===== config.mk =====
export PLATFORM = asap7
export DESIGN_NAME = instr_encoder
export DESIGN_NICKNAME = d
export VERILOG_FILES = /design/src/rtl/instr_encoder.sv
export SDC_FILE = /design/constraint.sdc
export NUM_CORES = 1
export LEC_CHECK = 0
export ABC_AREA = 1
export BUFFER_PORTS_ARGS = -buffer_cell BUFx2_ASAP7_75t_R
export CORE_ASPECT_RATIO = 1.2
export CORE_MARGIN = 1
export CORE_UTILIZATION = 35
export CORNER = BC
export CTS_CLUSTER_DIAMETER = 40
export DETAILED_ROUTE_END_ITERATION = 16
export PLACE_DENSITY_LB_ADDON = 0.1
export SKIP_LAST_GASP = 1
export SYNTH_ARGS = -nofsm -noshare
export SYNTH_HDL_FRONTEND = slang
export SYNTH_SLANG_ARGS = --single-unit

===== constraint.sdc =====
# times in ps, capacitances in fF
create_clock -name clk -period 312 [get_ports clk]
set_clock_uncertainty 5 [all_clocks]
set_input_delay 31.2 -clock clk [delete_from_list [all_inputs] [get_ports clk]]
set_output_delay 31.2 -clock clk [all_outputs]
set_load 0.5 [all_outputs]

===== src/rtl/instr_encoder.sv =====
// instr_encoder: streaming RV32I instruction encoder.
// Takes decoded operation descriptors, packs them into legal 32-bit
// instruction words, queues them in a small FIFO and presents each word
// together with its byte address to the instruction-memory write port.
// Optional build macro: INSTR_ENC_RANGE_CHECK_EN -- when defined, immediates
// that do not fit their instruction format are rejected as illegal.
module instr_encoder #(
    parameter int DEPTH     = 4,
    parameter int ADDR_W    = 16,
    parameter int BASE_ADDR = 0
) (
    input  logic              clk,
    input  logic              rst_n,
    input  logic              in_valid,
    output logic              in_ready,
    input  logic [3:0]        in_class,
    input  logic [3:0]        in_alu_fun,
    input  logic [4:0]        in_rd,
    input  logic [4:0]        in_rs1,
    input  logic [4:0]        in_rs2,
    input  logic [31:0]       in_imm,
    output logic              out_valid,
    input  logic              out_ready,
    output logic [31:0]       out_instr,
    output logic [ADDR_W-1:0] out_addr,
    input  logic              addr_clr,
    output logic              err,
    input  logic              err_clr
);

    localparam int PTR_W = (DEPTH > 1) ? $clog2(DEPTH) : 1;
    localparam int CNT_W = PTR_W + 1;

    // Descriptor instruction classes
    localparam logic [3:0] CL_LUI    = 4'd0;
    localparam logic [3:0] CL_AUIPC  = 4'd1;
    localparam logic [3:0] CL_JAL    = 4'd2;
    localparam logic [3:0] CL_JALR   = 4'd3;
    localparam logic [3:0] CL_BRANCH = 4'd4;
    localparam logic [3:0] CL_LOAD   = 4'd5;
    localparam logic [3:0] CL_STORE  = 4'd6;
    localparam logic [3:0] CL_OP_IMM = 4'd7;
    localparam logic [3:0] CL_OP_RG3 = 4'd8;

    // Major opcodes
    localparam logic [6:0] OPC_LUI    = 7'b0110111;
    localparam logic [6:0] OPC_AUIPC  = 7'b0010111;
    localparam logic [6:0] OPC_JAL    = 7'b1101111;
    localparam logic [6:0] OPC_JALR   = 7'b1100111;
    localparam logic [6:0] OPC_BRANCH = 7'b1100011;
    localparam logic [6:0] OPC_LOAD   = 7'b0000011;
    localparam logic [6:0] OPC_STORE  = 7'b0100011;
    localparam logic [6:0] OPC_OP_IMM = 7'b0010011;
    localparam logic [6:0] OPC_OP_RG3 = 7'b0110011;

    // Pack a descriptor into its instruction word; unused fields stay zero.
    function automatic logic [31:0] encode(input logic [3:0] cls, input logic [3:0] fun,
                                           input logic [4:0] rd, input logic [4:0] rs1,
                                           input logic [4:0] rs2, input logic [31:0] imm);
        logic [2:0]  f3;
        logic [6:0]  f7;
        logic [31:0] w;
        f3 = fun[2:0];
        f7 = {1'b0, fun[3], 5'b0};
        w  = '0;
        case (cls)
            CL_LUI:    w = {imm[31:12], rd, OPC_LUI};
            CL_AUIPC:  w = {imm[31:12], rd, OPC_AUIPC};
            CL_JAL:    w = {imm[20], imm[10:1], imm[11], imm[19:12], rd, OPC_JAL};
            CL_JALR:   w = {imm[11:0], rs1, 3'b000, rd, OPC_JALR};
            CL_BRANCH: w = {imm[12], imm[10:5], rs2, rs1, f3, imm[4:1], imm[11], OPC_BRANCH};
            CL_LOAD:   w = {imm[11:0], rs1, f3, rd, OPC_LOAD};
            CL_STORE:  w = {imm[11:5], rs2, rs1, f3, imm[4:0], OPC_STORE};
            CL_OP_IMM: begin
                if (f3 == 3'b001 || f3 == 3'b101)
                    w = {f7, imm[4:0], rs1, f3, rd, OPC_OP_IMM};
                else
                    w = {imm[11:0], rs1, f3, rd, OPC_OP_IMM};
            end
            CL_OP_RG3: w = {f7, rs2, rs1, f3, rd, OPC_OP_RG3};
            default:   w = '0;
        endcase
        return w;
    endfunction

    // True when the descriptor maps onto a real RV32I instruction.
    function automatic logic is_legal(input logic [3:0] cls, input logic [3:0] fun,
                                      input logic [31:0] imm);
        logic [2:0] f3;
        logic       ok;
        f3 = fun[2:0];
        ok = 1'b1;
        case (cls)
            CL_BRANCH: if (f3 == 3'b010 || f3 == 3'b011) ok = 1'b0;
            CL_LOAD:   if (f3 == 3'b011 || f3 == 3'b110 || f3 == 3'b111) ok = 1'b0;
            CL_STORE:  if (f3 >= 3'b011) ok = 1'b0;
            default:   if (cls > CL_OP_RG3) ok = 1'b0;
        endcase
`ifdef INSTR_ENC_RANGE_CHECK_EN
        // Immediate must be representable in the target format.
        case (cls)
            CL_LUI, CL_AUIPC: if (imm[11:0] != '0) ok = 1'b0;
            CL_JAL: if (!((imm[31:20] == '0 || imm[31:20] == '1) && !imm[0])) ok = 1'b0;
            CL_BRANCH: if (!((imm[31:12] == '0 || imm[31:12] == '1) && !imm[0])) ok = 1'b0;
            CL_JALR, CL_LOAD, CL_STORE: if (!(imm[31:11] == '0 || imm[31:11] == '1)) ok = 1'b0;
            CL_OP_IMM: begin
                if (f3 == 3'b001 || f3 == 3'b101) begin
                    if (imm[31:5] != '0) ok = 1'b0;
                end else if (!(imm[31:11] == '0 || imm[31:11] == '1)) begin
                    ok = 1'b0;
                end
            end
            default: ;
        endcase
`else
        if (imm == 32'hFFFF_FFFF && cls == 4'hF && fun == 4'hF) ok = 1'b0;
`endif
        return ok;
    endfunction

    logic [31:0]       mem_q [DEPTH];
    logic [31:0]       mem_d [DEPTH];
    logic [PTR_W-1:0]  wr_ptr_q, wr_ptr_d;
    logic [PTR_W-1:0]  rd_ptr_q, rd_ptr_d;
    logic [CNT_W-1:0]  count_q, count_d;
    logic [ADDR_W-1:0] addr_q, addr_d;
    logic              err_q, err_d;

    logic        full;
    logic        accept;
    logic        legal;
    logic        push;
    logic        pop;
    logic [31:0] enc_word;

    assign full      = (count_q == CNT_W'(DEPTH));
    assign in_ready  = !full;
    assign out_valid = (count_q != '0);
    assign out_instr = out_valid ? mem_q[rd_ptr_q] : '0;
    assign out_addr  = addr_q;
    assign err       = err_q;

    assign enc_word = encode(in_class, in_alu_fun, in_rd, in_rs1, in_rs2, in_imm);
    assign legal    = is_legal(in_class, in_alu_fun, in_imm);
    assign accept   = in_valid && in_ready;
    assign push     = accept && legal;
    assign pop      = out_valid && out_ready;

    // FIFO storage, pointers, occupancy, address counter and sticky error next-state.
    always_comb begin
        mem_d    = mem_q;
        wr_ptr_d = wr_ptr_q;
        rd_ptr_d = rd_ptr_q;
        count_d  = count_q + CNT_W'(push) - CNT_W'(pop);
        addr_d   = addr_q;
        err_d    = err_q;
        if (push) begin
            mem_d[wr_ptr_q] = enc_word;
            wr_ptr_d        = wr_ptr_q + PTR_W'(1);
        end
        if (pop) begin
            rd_ptr_d = rd_ptr_q + PTR_W'(1);
        end
        // Reload has priority over advancing past a popped word.
        if (addr_clr)
            addr_d = ADDR_W'(BASE_ADDR);
        else if (pop)
            addr_d = addr_q + ADDR_W'(4);
        // A new drop overrides a clear in the same cycle.
        if (accept && !legal)
            err_d = 1'b1;
        else if (err_clr)
            err_d = 1'b0;
    end

    // Control state registers with asynchronous reset.
    always_ff @(posedge clk or negedge rst_n) begin
        if (!rst_n) begin
            wr_ptr_q <= '0;
            rd_ptr_q <= '0;
            count_q  <= '0;
            addr_q   <= ADDR_W'(BASE_ADDR);
            err_q    <= 1'b0;
        end else begin
            wr_ptr_q <= wr_ptr_d;
            rd_ptr_q <= rd_ptr_d;
            count_q  <= count_d;
            addr_q   <= addr_d;
            err_q    <= err_d;
        end
    end

    // FIFO payload storage; contents are only observed through valid entries.
    always_ff @(posedge clk) begin
        mem_q <= mem_d;
    end

endmodule


; After elaboration in Yosys (flattened, before gate mapping)
; Cells that the tools add are included.
[totals]
reg_bits = 152
in_bits = 61
out_inout_bits = 51
word_cells = 75
[op_classes]
addsub = 5
n_lt_le_gt_ge = 5
eq_ne = 18
n_mux = 19
bitwise = 2
n_reduce_logical = 17
[op_table]
columns = cell, count
row1 = $pmux 32 s9, 1
row2 = $mux 32, 5
row3 = $bwmux 128, 1
row4 = $bmux 32 s2, 1
row5 = $demux 32 s2, 1
row6 = $eq 32x32->1 const B, 1
row7 = $mux 16, 2
row8 = $add 16x3->16 const B, 1
row9 = $eq 4x3->1 const B, 4
row10 = $eq 3x3->1 const B, 4
row11 = $eq 4x4->1 const B, 3
row12 = $eq 4x2->1 const B, 2
row13 = $logic_and 1x1->1, 7
row14 = $mux 1, 7
row15 = $eq 3x2->1 const B, 2
row16 = $ge 3x3->1 const B, 2
row17 = $not 2->3, 2
row18 = $add 2x1->2 const B, 2
row19 = $eq 4x1->1 const B, 1
row20 = $gt 4x4->1 const B, 1
row21 = $logic_not 4->1, 1
row22 = $logic_or 1x1->1, 4
row23 = $reduce_bool 2->1, 2
row24 = $add 3x1->3, 1
row25 = 7 further kinds, 8

; Depth between registers and ports, before layout
; Gate-level depths: netlist of run 1.
[depth]
word_depth = 9
mapped_depth = 12
depth_no_buf = 11

; Worst setup path after synthesis of run 1
; No wires, ideal clock.
[synth_timing]
path_kind = register -> register
from = reg count_q[1]
to = reg count_q[2]
setup_ps = 14.7
arrival_time_ps = 257.7
required_ps = 292.3
path_slack_ps = 34.6
stages_incl_launch_ff = 11
n_path_buf = 1
period_less_slack_ps = 277.4
cell_sequence = DFFASRHQNx1 -> AND3x1 -> BUFx3 -> INVx2 -> NAND2x1 -> INVx1 -> NOR3x1 -> OA21x2 -> FAx1 -> XOR2x2 -> XOR2x2
[synth_between]
word_cells_on_any_way = 8
classes_between = 2 x add/sub / 1 x eq/ne / 5 x reduce/logical
[synth_lines]
columns = element, line
row1 = from (decl), 125  ; logic [CNT_W-1:0] count_q, count_d;
row2 = from (signal assigned), 187  ; count_q <= count_d;
row3 = $reduce_bool 3->1, 138  ; assign out_valid = (count_q != '0);
row4 = via out_valid, 22  ; output logic out_valid,
row5 = $logic_and 1x1->1, 147  ; assign pop = out_valid && out_ready;
row6 = $sub 3x1->3, 154  ; count_d = count_q + CNT_W'(push) - CNT_W'(pop);
row7 = via count_d[2], 125
; The timed path passes the listed nets, and every way through them passes these cells.
; A chain may end at the register's enable or synchronous reset.

; Worst setup path after layout of run 1
[layout_timing]
from = reg count_q[1]
to = out out_instr[0]
[layout_between]
elab_chain_cells = 2
[layout_lines]
columns = element, line
row1 = $reduce_bool 3->1, 138
row2 = $mux 32, 139  ; assign out_instr = out_valid ? mem_q[rd_ptr_q] : '0;
row3 = to (decl), 24  ; output logic [31:0] out_instr,
; No other way between the ends.

==> results.ini, run 1 <==
[outcome]
status=complete, no violations

[placement]
dp_slack_ps=39.9
portBuffers=109
dp_hpwl_mm=2.18
gp_congestion=0.538

[clock_tree]
cts_tree=built
worstSkewPairLatency_ps=65
path_clk_slew_ps=15
cts.sinks=146
numCtsBuffers=17
ctsLongestPathBuffers=2
root_buffer=BUFx4
htreeDepth=4

[power]
power.density_nw_per_um2=29600
power_uw=4500
p_leak_uw=0.0908
switching_share=0.378
pwr-share-comb=0.496
seqPwrFrac=0.310
p_switching_uw=1700
clkPwrFrac=0.194
intPower_uw=2800
ir_drop_mv=9.47

[logic_synthesis]
async_flop_share=0.151
synth.avg_cell_area_um2=0.128
yosys.cell_types.count=35
synth.cell_area_um2=133
synthCells=1041
ys_seq_elements=146
synth.yosys.seq_area_share=0.334
ys.flop_type=DFFHQNx1
ys.warnings.count=1

[timing]
setup_viol=0
finalCriticalPeriod_ps=293
fin_crit_sh=0.938
grt_setup_unrepaired=false
hold_viol_final=0
worst_slew_pin_slew_ps=147
slew_headroom=0.542
setup_slack_ps=19.4
setup_tns_ps=0
slew_viol_final=0
holdWs_ps=1.97
max_freq_mhz=3420

[setup_path]
cp-end-kind=output port
rr_worst_depth=9
arrival_ps=256
cp.required_ps=276
cpMaxStageDelayCell=DFFASRHQNx1
path_cells=AND3x1, BUFx3, AOI21x1, BUFx2
startpoint_type=flip-flop
critPathMaxFanout=31
criticalPathCategory=flip-flop to output port
slowest_delay_ps=54

[route]
avgViaCountPerCell=6.63
wl_mm=3.09
drtAntennaViolNets=0
first_pass_iters=3
drtIter0Drc=79
vias=8945
wl_per_cell_um=2.29
drc_errors=0

[cells_and_area]
nets=1242
area_growth_pct=14.1
final_common_cell=AO21x1
n_antenna_cell=0
final_layout_size_suffix_gt1_frac=0.288
utilization=0.406
final_cell_mix=AO21x1 (149), BUFx2 (139), DFFHQNx1 (124)

[hold_path]
worstHoldPathCells=5
hp-class=input pin to flip-flop

[die]
ios=112
die_height_um=23.4
start_util=0.356
die-area_um2=462
core_area_um2=374
fp.dieW_um=19.8
num_rows=78

[global_route]
first_global_vias=8526
grt_pass1_wl_mm=4.71
grtUsageTotal=0.0837
grt_max_degree=63
grt_remaining_overflow=0

[job]
cap_violations=0

## path summary, 6_finish.rpt
| path | startpoint | to | slack (ps) |
|---|---|---|---|
| setup / recovery | count_q[1]$_DFF_PN0_ | out_instr[0] | 19 |
| hold / removal | in_alu_fun[3] | mem_q[62]$_DFFE_PP_ | 2 |
| setup reg to reg | count_q[1]$_DFF_PN0_ | mem_q[55]$_DFFE_PP_ | 44 |
| hold reg to reg | mem_q[1]$_DFFE_PP_ | mem_q[1]$_DFFE_PP_ | 29 |
| max in group asynchronous | rst_n | rd_ptr_q[0]$_DFFE_PN0P_ | 272 |
| min in group asynchronous | rst_n | out_addr[11]$_DFFE_PN0P_ | 4 |
## kinds of logic after synthesis
kind of cell | Yosys count | share of synthesized area
DFF | 146 | 0.334
buffers and inverters | 203 | 0.0961
xor gates and xnor gates | 6 | 0.00723
adders and majority gates | 1 | 0.00153
and+or+nand+nor | 381 | 0.326
other | 2 | 0.000657
AOI/OAI and AO/OA | 302 | 0.235
## area by class of cell
type                            count  area (um2)
Fill cell                        1913         222
Multi-Input combinational cell    690        75.8
Sequential cell                   146        44.5
Timing Repair Buffer              172        13.6
Clock buffer                       30        6.39
Inverter                          129        5.76
Tap cell                          156        4.55
Tie cell                           24        1.05
Clock inverter                      2       0.146
## stage by stage
stage          instances  instance area [um2]
2_1_floorplan       1063                  134
3_3_place_gp        1288                  143
3_5_place_dp        1288                  143
4_1_cts             1349                  152
5_1_grt             1349                  152
6_report            1349                  152
## routing by layer
metal | GRT usage | up-vias | wire length [um]
M5 | 0.0173 | 0 | 54
M3 | 0.168 | 298 | 1490
M4 | 0.0289 | 55 | 201
M7 | 0 | - | 0
M2 | 0.193 | 5005 | 1340
M6 | 0 | 0 | 0
M1 | - | 3587 | -
## flip-flops by register name (all words and copies together) (netlist names)
| register | cells |
|---|---|
| err | 1 |
| rd_ptr_q | 2 |
| mem_q | 124 |
| out_addr | 14 |
| count_q | 3 |
| wr_ptr_q | 2 |
## worst max-delay path, delay by kind of cell (launching register included)
kind | cells | cell delay [ps]
compound gates | 1 | 19
buf+inv | 2 | 69
flops | 1 | 54
simple gates | 1 | 26
## Yosys cell counts, drive strengths merged, types with 3 or more instances
| cell type | count | area [um2] |
|---|---|---|
| DFFASRHQN | 22 | 8.34 |
| NAND3 | 68 | 11.0 |
| AND2 | 60 | 6.42 |
| INV | 129 | 5.73 |
| AO21 | 149 | 13.0 |
| NOR2 | 131 | 14.7 |
| DFFHQN | 124 | 36.2 |
| AND3 | 13 | 1.14 |
| NAND2 | 105 | 9.48 |
| XOR2 | 6 | 0.962 |
| AOI22 | 4 | 0.583 |
| BUF | 74 | 7.06 |
| AO32 | 4 | 0.467 |
| AOI21 | 41 | 4.78 |
| OA21 | 3 | 0.306 |
| OAI21 | 95 | 11.1 |
## power groups by stage
stage,Sequential [uW],Combinational (uW),Clock (uW)
4_1_cts,1400,2260,882
3_5_place_dp,1420,2250,0
6_report,1400,2230,870
3_3_place_gp,1420,2240,0
2_1_floorplan,1390,1880,0
5_1_grt,1410,2360,903
## timing repair
action | in CTS | in global routing
setup buffers | 0 | 0
endpoints found under the hold margin | 39 | 0
hold buffers | 29 | 0
resized for setup | 0 | 0
Power figures use the tool's default switching activity.
==> run 2: changes to the inputs <==
- PLACE_DENSITY_LB_ADDON: 0.1 -> 0.05
==> run 2 against run 1 <==
Against the previous run:
- cell count down 0.15%
- sequential power about the same
- fmax up 1.9%
- highest routed layer unchanged
- critical endpoint is now out_instr[11]
- largest cell class unchanged
==> results.ini, run 2 (synthesized netlist as in run 1, its figures left out) <==
[route]
drtIter0Drc=151  ; was 79
wl_per_cell_um=2.29  ; about the same
avgViaCountPerCell=6.60  ; was 6.63
wl_mm=3.08  ; was 3.09 mm
first_pass_iters=3  ; unchanged
drc_errors=0  ; unchanged
drtAntennaViolNets=0  ; unchanged
vias=8893  ; was 8945

[setup_path]
critPathMaxFanout=31  ; unchanged
startpoint_type=flip-flop  ; unchanged
cp-end-kind=output port  ; unchanged
r2r_end=count_q[2]$_DFF_PN0_  ; was mem_q[55]$_DFFE_PP_
cpMaxStageDelayCell=DFFASRHQNx1  ; unchanged
slowest_delay_ps=53  ; was 54 ps
arrival_ps=251  ; was 256 ps
path_cells=AND3x1, BUFx3, AOI21x1, BUFx2  ; unchanged
rr_worst_depth=9  ; unchanged
criticalPathCategory=flip-flop to output port  ; unchanged
timing.reg2reg.setup_slack_ps=48  ; was 44 ps
cp.required_ps=276  ; about the same
r2r_start=count_q[1]$_DFF_PN0_  ; unchanged

[die]
die_height_um=23.4  ; unchanged
start_util=0.356  ; unchanged
num_rows=78  ; unchanged
die-area_um2=462  ; unchanged
core_area_um2=374  ; unchanged
ios=112  ; unchanged
fp.dieW_um=19.8  ; unchanged

[power]
switching_share=0.396  ; was 0.378
p_leak_uw=0.0880  ; was 0.0908 uW
power.density_nw_per_um2=28700  ; was 29600 nW/um2
clkPwrFrac=0.157  ; was 0.194
p_switching_uw=1700  ; about the same
seqPwrFrac=0.325  ; was 0.310
intPower_uw=2600  ; was 2800 uW
power_uw=4300  ; was 4500 uW
pwr-share-comb=0.518  ; was 0.496
ir_drop_mv=5.92  ; was 9.47 mV

[cells_and_area]
fillers=1948  ; was 1913
largest_register_ffs=124  ; unchanged
area_growth_pct=12.6  ; was 14.1%
fin_area_um2=150  ; was 152 um2
instances_no_fill=1347  ; was 1349
final_layout_size_suffix_gt1_frac=0.287  ; was 0.288
final_cell_mix=AO21x1 (149), BUFx2 (144), DFFHQNx1 (124)  ; was AO21x1 (149), BUFx2 (139), DFFHQNx1 (124)
top_register=mem_q  ; unchanged
utilization=0.401  ; was 0.406
n_antenna_cell=0  ; unchanged
nets=1240  ; was 1242
final_common_cell=AO21x1  ; unchanged

[clock_tree]
cts.sinks=146  ; unchanged
cts_tree=built  ; unchanged
ctsLongestPathBuffers=2  ; unchanged
worstSkewPairLatency_ps=64  ; was 65 ps
htreeDepth=4  ; unchanged
cts_resized=0  ; unchanged
numCtsBuffers=17  ; unchanged
path_clk_slew_ps=14  ; was 15 ps
root_buffer=BUFx4  ; unchanged
postCtsSetupBuffers=0  ; unchanged

[timing]
setup_tns_ps=0  ; unchanged
max_freq_mhz=3480  ; was 3420 MHz
worst_slew_pin_slew_ps=131  ; was 147 ps
finalCriticalPeriod_ps=287  ; was 293 ps
hold_viol_final=0  ; unchanged
fin_crit_sh=0.920  ; was 0.938
grt_setup_unrepaired=false  ; unchanged
slew_viol_final=0  ; unchanged
setup_viol=0  ; unchanged
slew_headroom=0.590  ; was 0.542

[global_route]
first_global_vias=8517  ; was 8526
grt_pass1_wl_mm=4.74  ; was 4.71 mm
grt_max_degree=46  ; was 63
grt_remaining_overflow=0  ; unchanged
grtUsageTotal=0.0841  ; was 0.0837

[placement]
dp_hpwl_mm=2.11  ; was 2.18 mm
gp_congestion=0.529  ; was 0.538
portBuffers=109  ; unchanged
place_area_um2=143  ; about the same
dp.cells=1282  ; was 1288

[hold_path]
worstHoldPathCells=5  ; unchanged
min_from=in_rs2[1]  ; was in_alu_fun[3]
hp-class=input pin to flip-flop  ; unchanged
hold_end=mem_q[53]$_DFFE_PP_  ; was mem_q[62]$_DFFE_PP_

[job]
cap_violations=0  ; unchanged

[outcome]
status=complete, no violations  ; unchanged

[run 2: cell types whose count changed in the layout (fill, tap and decap cells not counted), sizes merged]
cell and delta:
BUF -7, INV +5
[run 2: timing repair]
action                                 CTS  global route
hold buffers                            33             0
setup endpoints to repair                0             0
endpoints found under the hold margin   54             0
[run 2: worst max-delay path by stage]
stage | from | endpoint | cells past startpoint
after floorplan | count_q[1]$_DFF_PN0_ | count_q[2]$_DFF_PN0_ | 10
after global placement | in_class[1] | count_q[2]$_DFF_PN0_ | 11
after detailed placement | in_class[1] | count_q[2]$_DFF_PN0_ | 11
after CTS | count_q[1]$_DFF_PN0_ | out_instr[31] | 4
after global routing | count_q[1]$_DFF_PN0_ | out_instr[11] | 4
final | count_q[1]$_DFF_PN0_ | out_instr[11] | 4
[run 2: critical path, delay by kind of cell, from the launching register on]
kind / cells / cell delay, ps
buf+inv: 2 / 70
compound gates: 1 / 19
simple gates: 1 / 26
flops: 1 / 53
[run 2: area by class of cell]
class                      count  area (um2)  area share
multi-input combinational    690        75.8       0.506
sequential                   146        44.5       0.297
timing repair buffer         170        13.3      0.0889
inverter                     129        5.76      0.0384
tap                          156        4.55      0.0303
clock buffer                  25        4.33      0.0289
tie                           24        1.05     0.00700
clock inverter                 7       0.554     0.00370
[run 2: power by group through the flow]
stage,sequential [uW],clock (uW),combinational [uW]
final,1400,678,2230
after global placement,1420,0,2250
after global routing,1420,717,2360
after detailed placement,1420,0,2250
after floorplan,1390,0,1880
after CTS,1400,691,2260
[run 2: routing by layer]
metal | routed length, um | vias to the layer above | GRT usage
M1 | - | 3584 | -
M2 | 1330 | 4975 | 0.195
M3 | 1520 | 278 | 0.171
M4 | 160 | 56 | 0.0231
M5 | 62 | 0 | 0.0203
M6 | 0 | 0 | 0
M7 | 0 | - | 0
[run 2: per-stage QoR]
| step | hold slack, ps | setup slack (ps) |
|---|---|---|
| after floorplan | 9.30 | 34.6 |
| after global placement | 28.4 | 39.5 |
| after detailed placement | 28.4 | 36.9 |
| after CTS | 0.560 | 16.6 |
| after global routing | 0.596 | 8.82 |
| final | 2.64 | 24.8 |
==> run 3: changes to the inputs <==
- CORE_MARGIN: 1 -> 3
==> run 3 against run 2 <==
Against the previous run:
- global-route usage fell by 2.2 points
- clock power rose by 0.9%
- cell count up 0.59%
- critical endpoint is now out_instr[20]
- largest power group unchanged
==> results.ini, run 3 (synthesized netlist as in run 1, its figures left out) <==
[timing]
setup_tns_ps=0  ; unchanged
setup_viol=0  ; unchanged
worst_slew_pin_slew_ps=134  ; was 131 ps
hold_viol_final=0  ; unchanged
holdWs_ps=3.82  ; was 2.64 ps
slew_headroom=0.581  ; was 0.590
setup_slack_ps=18.0  ; was 24.8 ps
grt_setup_unrepaired=false  ; unchanged
slew_viol_final=0  ; unchanged
max_freq_mhz=3400  ; was 3480 MHz
fin_crit_sh=0.942  ; was 0.920
finalCriticalPeriod_ps=294  ; was 287 ps

[setup_path]
cp.required_ps=276  ; about the same
slowest_delay_ps=53  ; about the same
path_cells=AND3x1, BUFx3, AOI21x1, BUFx2  ; unchanged
critPathMaxFanout=31  ; unchanged
cpMaxStageDelayCell=DFFASRHQNx1  ; unchanged
startpoint_type=flip-flop  ; unchanged
cp-end-kind=output port  ; unchanged
criticalPathCategory=flip-flop to output port  ; unchanged
arrival_ps=258  ; was 251 ps

[clock_tree]
path_clk_slew_ps=13  ; was 14 ps
cts_tree=built  ; unchanged
numCtsBuffers=17  ; unchanged
worstSkewPairLatency_ps=64  ; about the same
htreeDepth=4  ; unchanged
postCtsSetupBuffers=0  ; unchanged
hold_buffers=45  ; was 33
root_buffer=BUFx4  ; unchanged
cts_resized=0  ; unchanged
cts.sinks=146  ; unchanged
ctsLongestPathBuffers=2  ; unchanged

[route]
avgViaCountPerCell=6.57  ; was 6.60
drtIter0Drc=89  ; was 151
wl_mm=3.30  ; was 3.08 mm
vias=8905  ; was 8893
drtAntennaViolNets=0  ; unchanged
wl_per_cell_um=2.43  ; was 2.29 um
drc_errors=0  ; unchanged
first_pass_iters=3  ; unchanged

[cells_and_area]
fillers=1935  ; was 1948
final_layout_size_suffix_gt1_frac=0.292  ; was 0.287
top_register=mem_q  ; unchanged
final_common_cell=BUFx2  ; was AO21x1
largest_register_ffs=124  ; unchanged
multi_input_area_um2=75.8  ; unchanged
n_antenna_cell=0  ; unchanged
seq_area_um2=44.5  ; unchanged
area_growth_pct=13.2  ; was 12.6%
nets=1250  ; was 1240
instances_no_fill=1355  ; was 1347
final_cell_mix=BUFx2 (156), AO21x1 (149), DFFHQNx1 (124)  ; was AO21x1 (149), BUFx2 (144), DFFHQNx1 (124)

[die]
num_rows=78  ; unchanged
die-area_um2=651  ; was 462 um2
fp.dieW_um=23.8  ; was 19.8 um
ios=112  ; unchanged
start_util=0.356  ; unchanged
core_area_um2=374  ; unchanged
die_height_um=27.4  ; was 23.4 um

[placement]
dp_slack_ps=38.1  ; was 36.9 ps
gp_congestion=0.536  ; was 0.529
portBuffers=109  ; unchanged
dp.cells=1280  ; was 1282
dp_hpwl_mm=2.35  ; was 2.11 mm

[job]
cap_violations=0  ; unchanged

[power]
p_leak_uw=0.0885  ; was 0.0880 uW
power.density_nw_per_um2=28800  ; was 28700 nW/um2
ir_drop_mv=6.12  ; was 5.92 mV

[hold_path]
hp-class=input pin to asynchronous set/reset pin  ; was input pin to flip-flop

[global_route]
grt_max_degree=63  ; was 46
first_global_vias=8511  ; was 8517
grt_pass1_wl_mm=4.97  ; was 4.74 mm
grt_remaining_overflow=0  ; unchanged
grtUsageTotal=0.0623  ; was 0.0841

[outcome]
status=complete, no violations  ; unchanged

## run 3: cell type report
| type | count | share of cell area |
|---|---|---|
| multi-input combinational | 690 | 0.503 |
| sequential | 146 | 0.295 |
| clock inverter | 3 | 0.00145 |
| timing repair buffer | 180 | 0.0931 |
| clock buffer | 27 | 0.0311 |
| tie | 24 | 0.00697 |
| tap | 156 | 0.0302 |
| inverter | 129 | 0.0382 |
## run 3: path summary, 6_finish.rpt
kind	startpoint	to	slack, ps	cells past startpoint
worst max-delay path	count_q[1]$_DFF_PN0_	out_instr[20]	18	4
worst min-delay path	rst_n	out_addr[12]$_DFFE_PN0P_	4	4
worst max register to register	count_q[1]$_DFF_PN0_	count_q[2]$_DFF_PN0_	37	9
worst min register to register	mem_q[65]$_DFFE_PP_	mem_q[65]$_DFFE_PP_	29	1
max in group asynchronous	rst_n	rd_ptr_q[1]$_DFFE_PN0P_	274	4
min in group clk	in_imm[15]	mem_q[47]$_DFFE_PP_	7	4
## run 3: through the flow
stage	power (uW)	area, um2	util
2_1_floorplan	3280	134	-
3_3_place_gp	3700	142	0.381
3_5_place_dp	3700	142	0.381
4_1_cts	4400	151	0.403
5_1_grt	4540	151	0.403
6_report	4330	151	0.403
## run 3: critical path: cells and delay by family (launching register included)
| family | cells | cell delay, ps |
|---|---|---|
| flip-flops | 1 | 53 |
| AO/OA/AOI/OAI | 1 | 22 |
| buffers and inverters | 2 | 70 |
| AND/OR/NAND/NOR | 1 | 26 |
## run 3: report_power, final
part	switching, uW	internal [uW]	leakage, uW	total, uW
sequential	177	1220	0.0213	1400
combinational	1250	1000	0.0627	2250
clock	280	404	0.00442	684
## run 3: routing by layer
layer	GRT usage	vias to the layer above	part of all wire	routed length [um]
M6	0	0	0	0
M1	-	3601	-	-
M4	0.0286	64	0.086	285
M3	0.117	278	0.45	1500
M2	0.140	4962	0.42	1400
M5	0.0198	0	0.035	115
M7	0	-	0	0
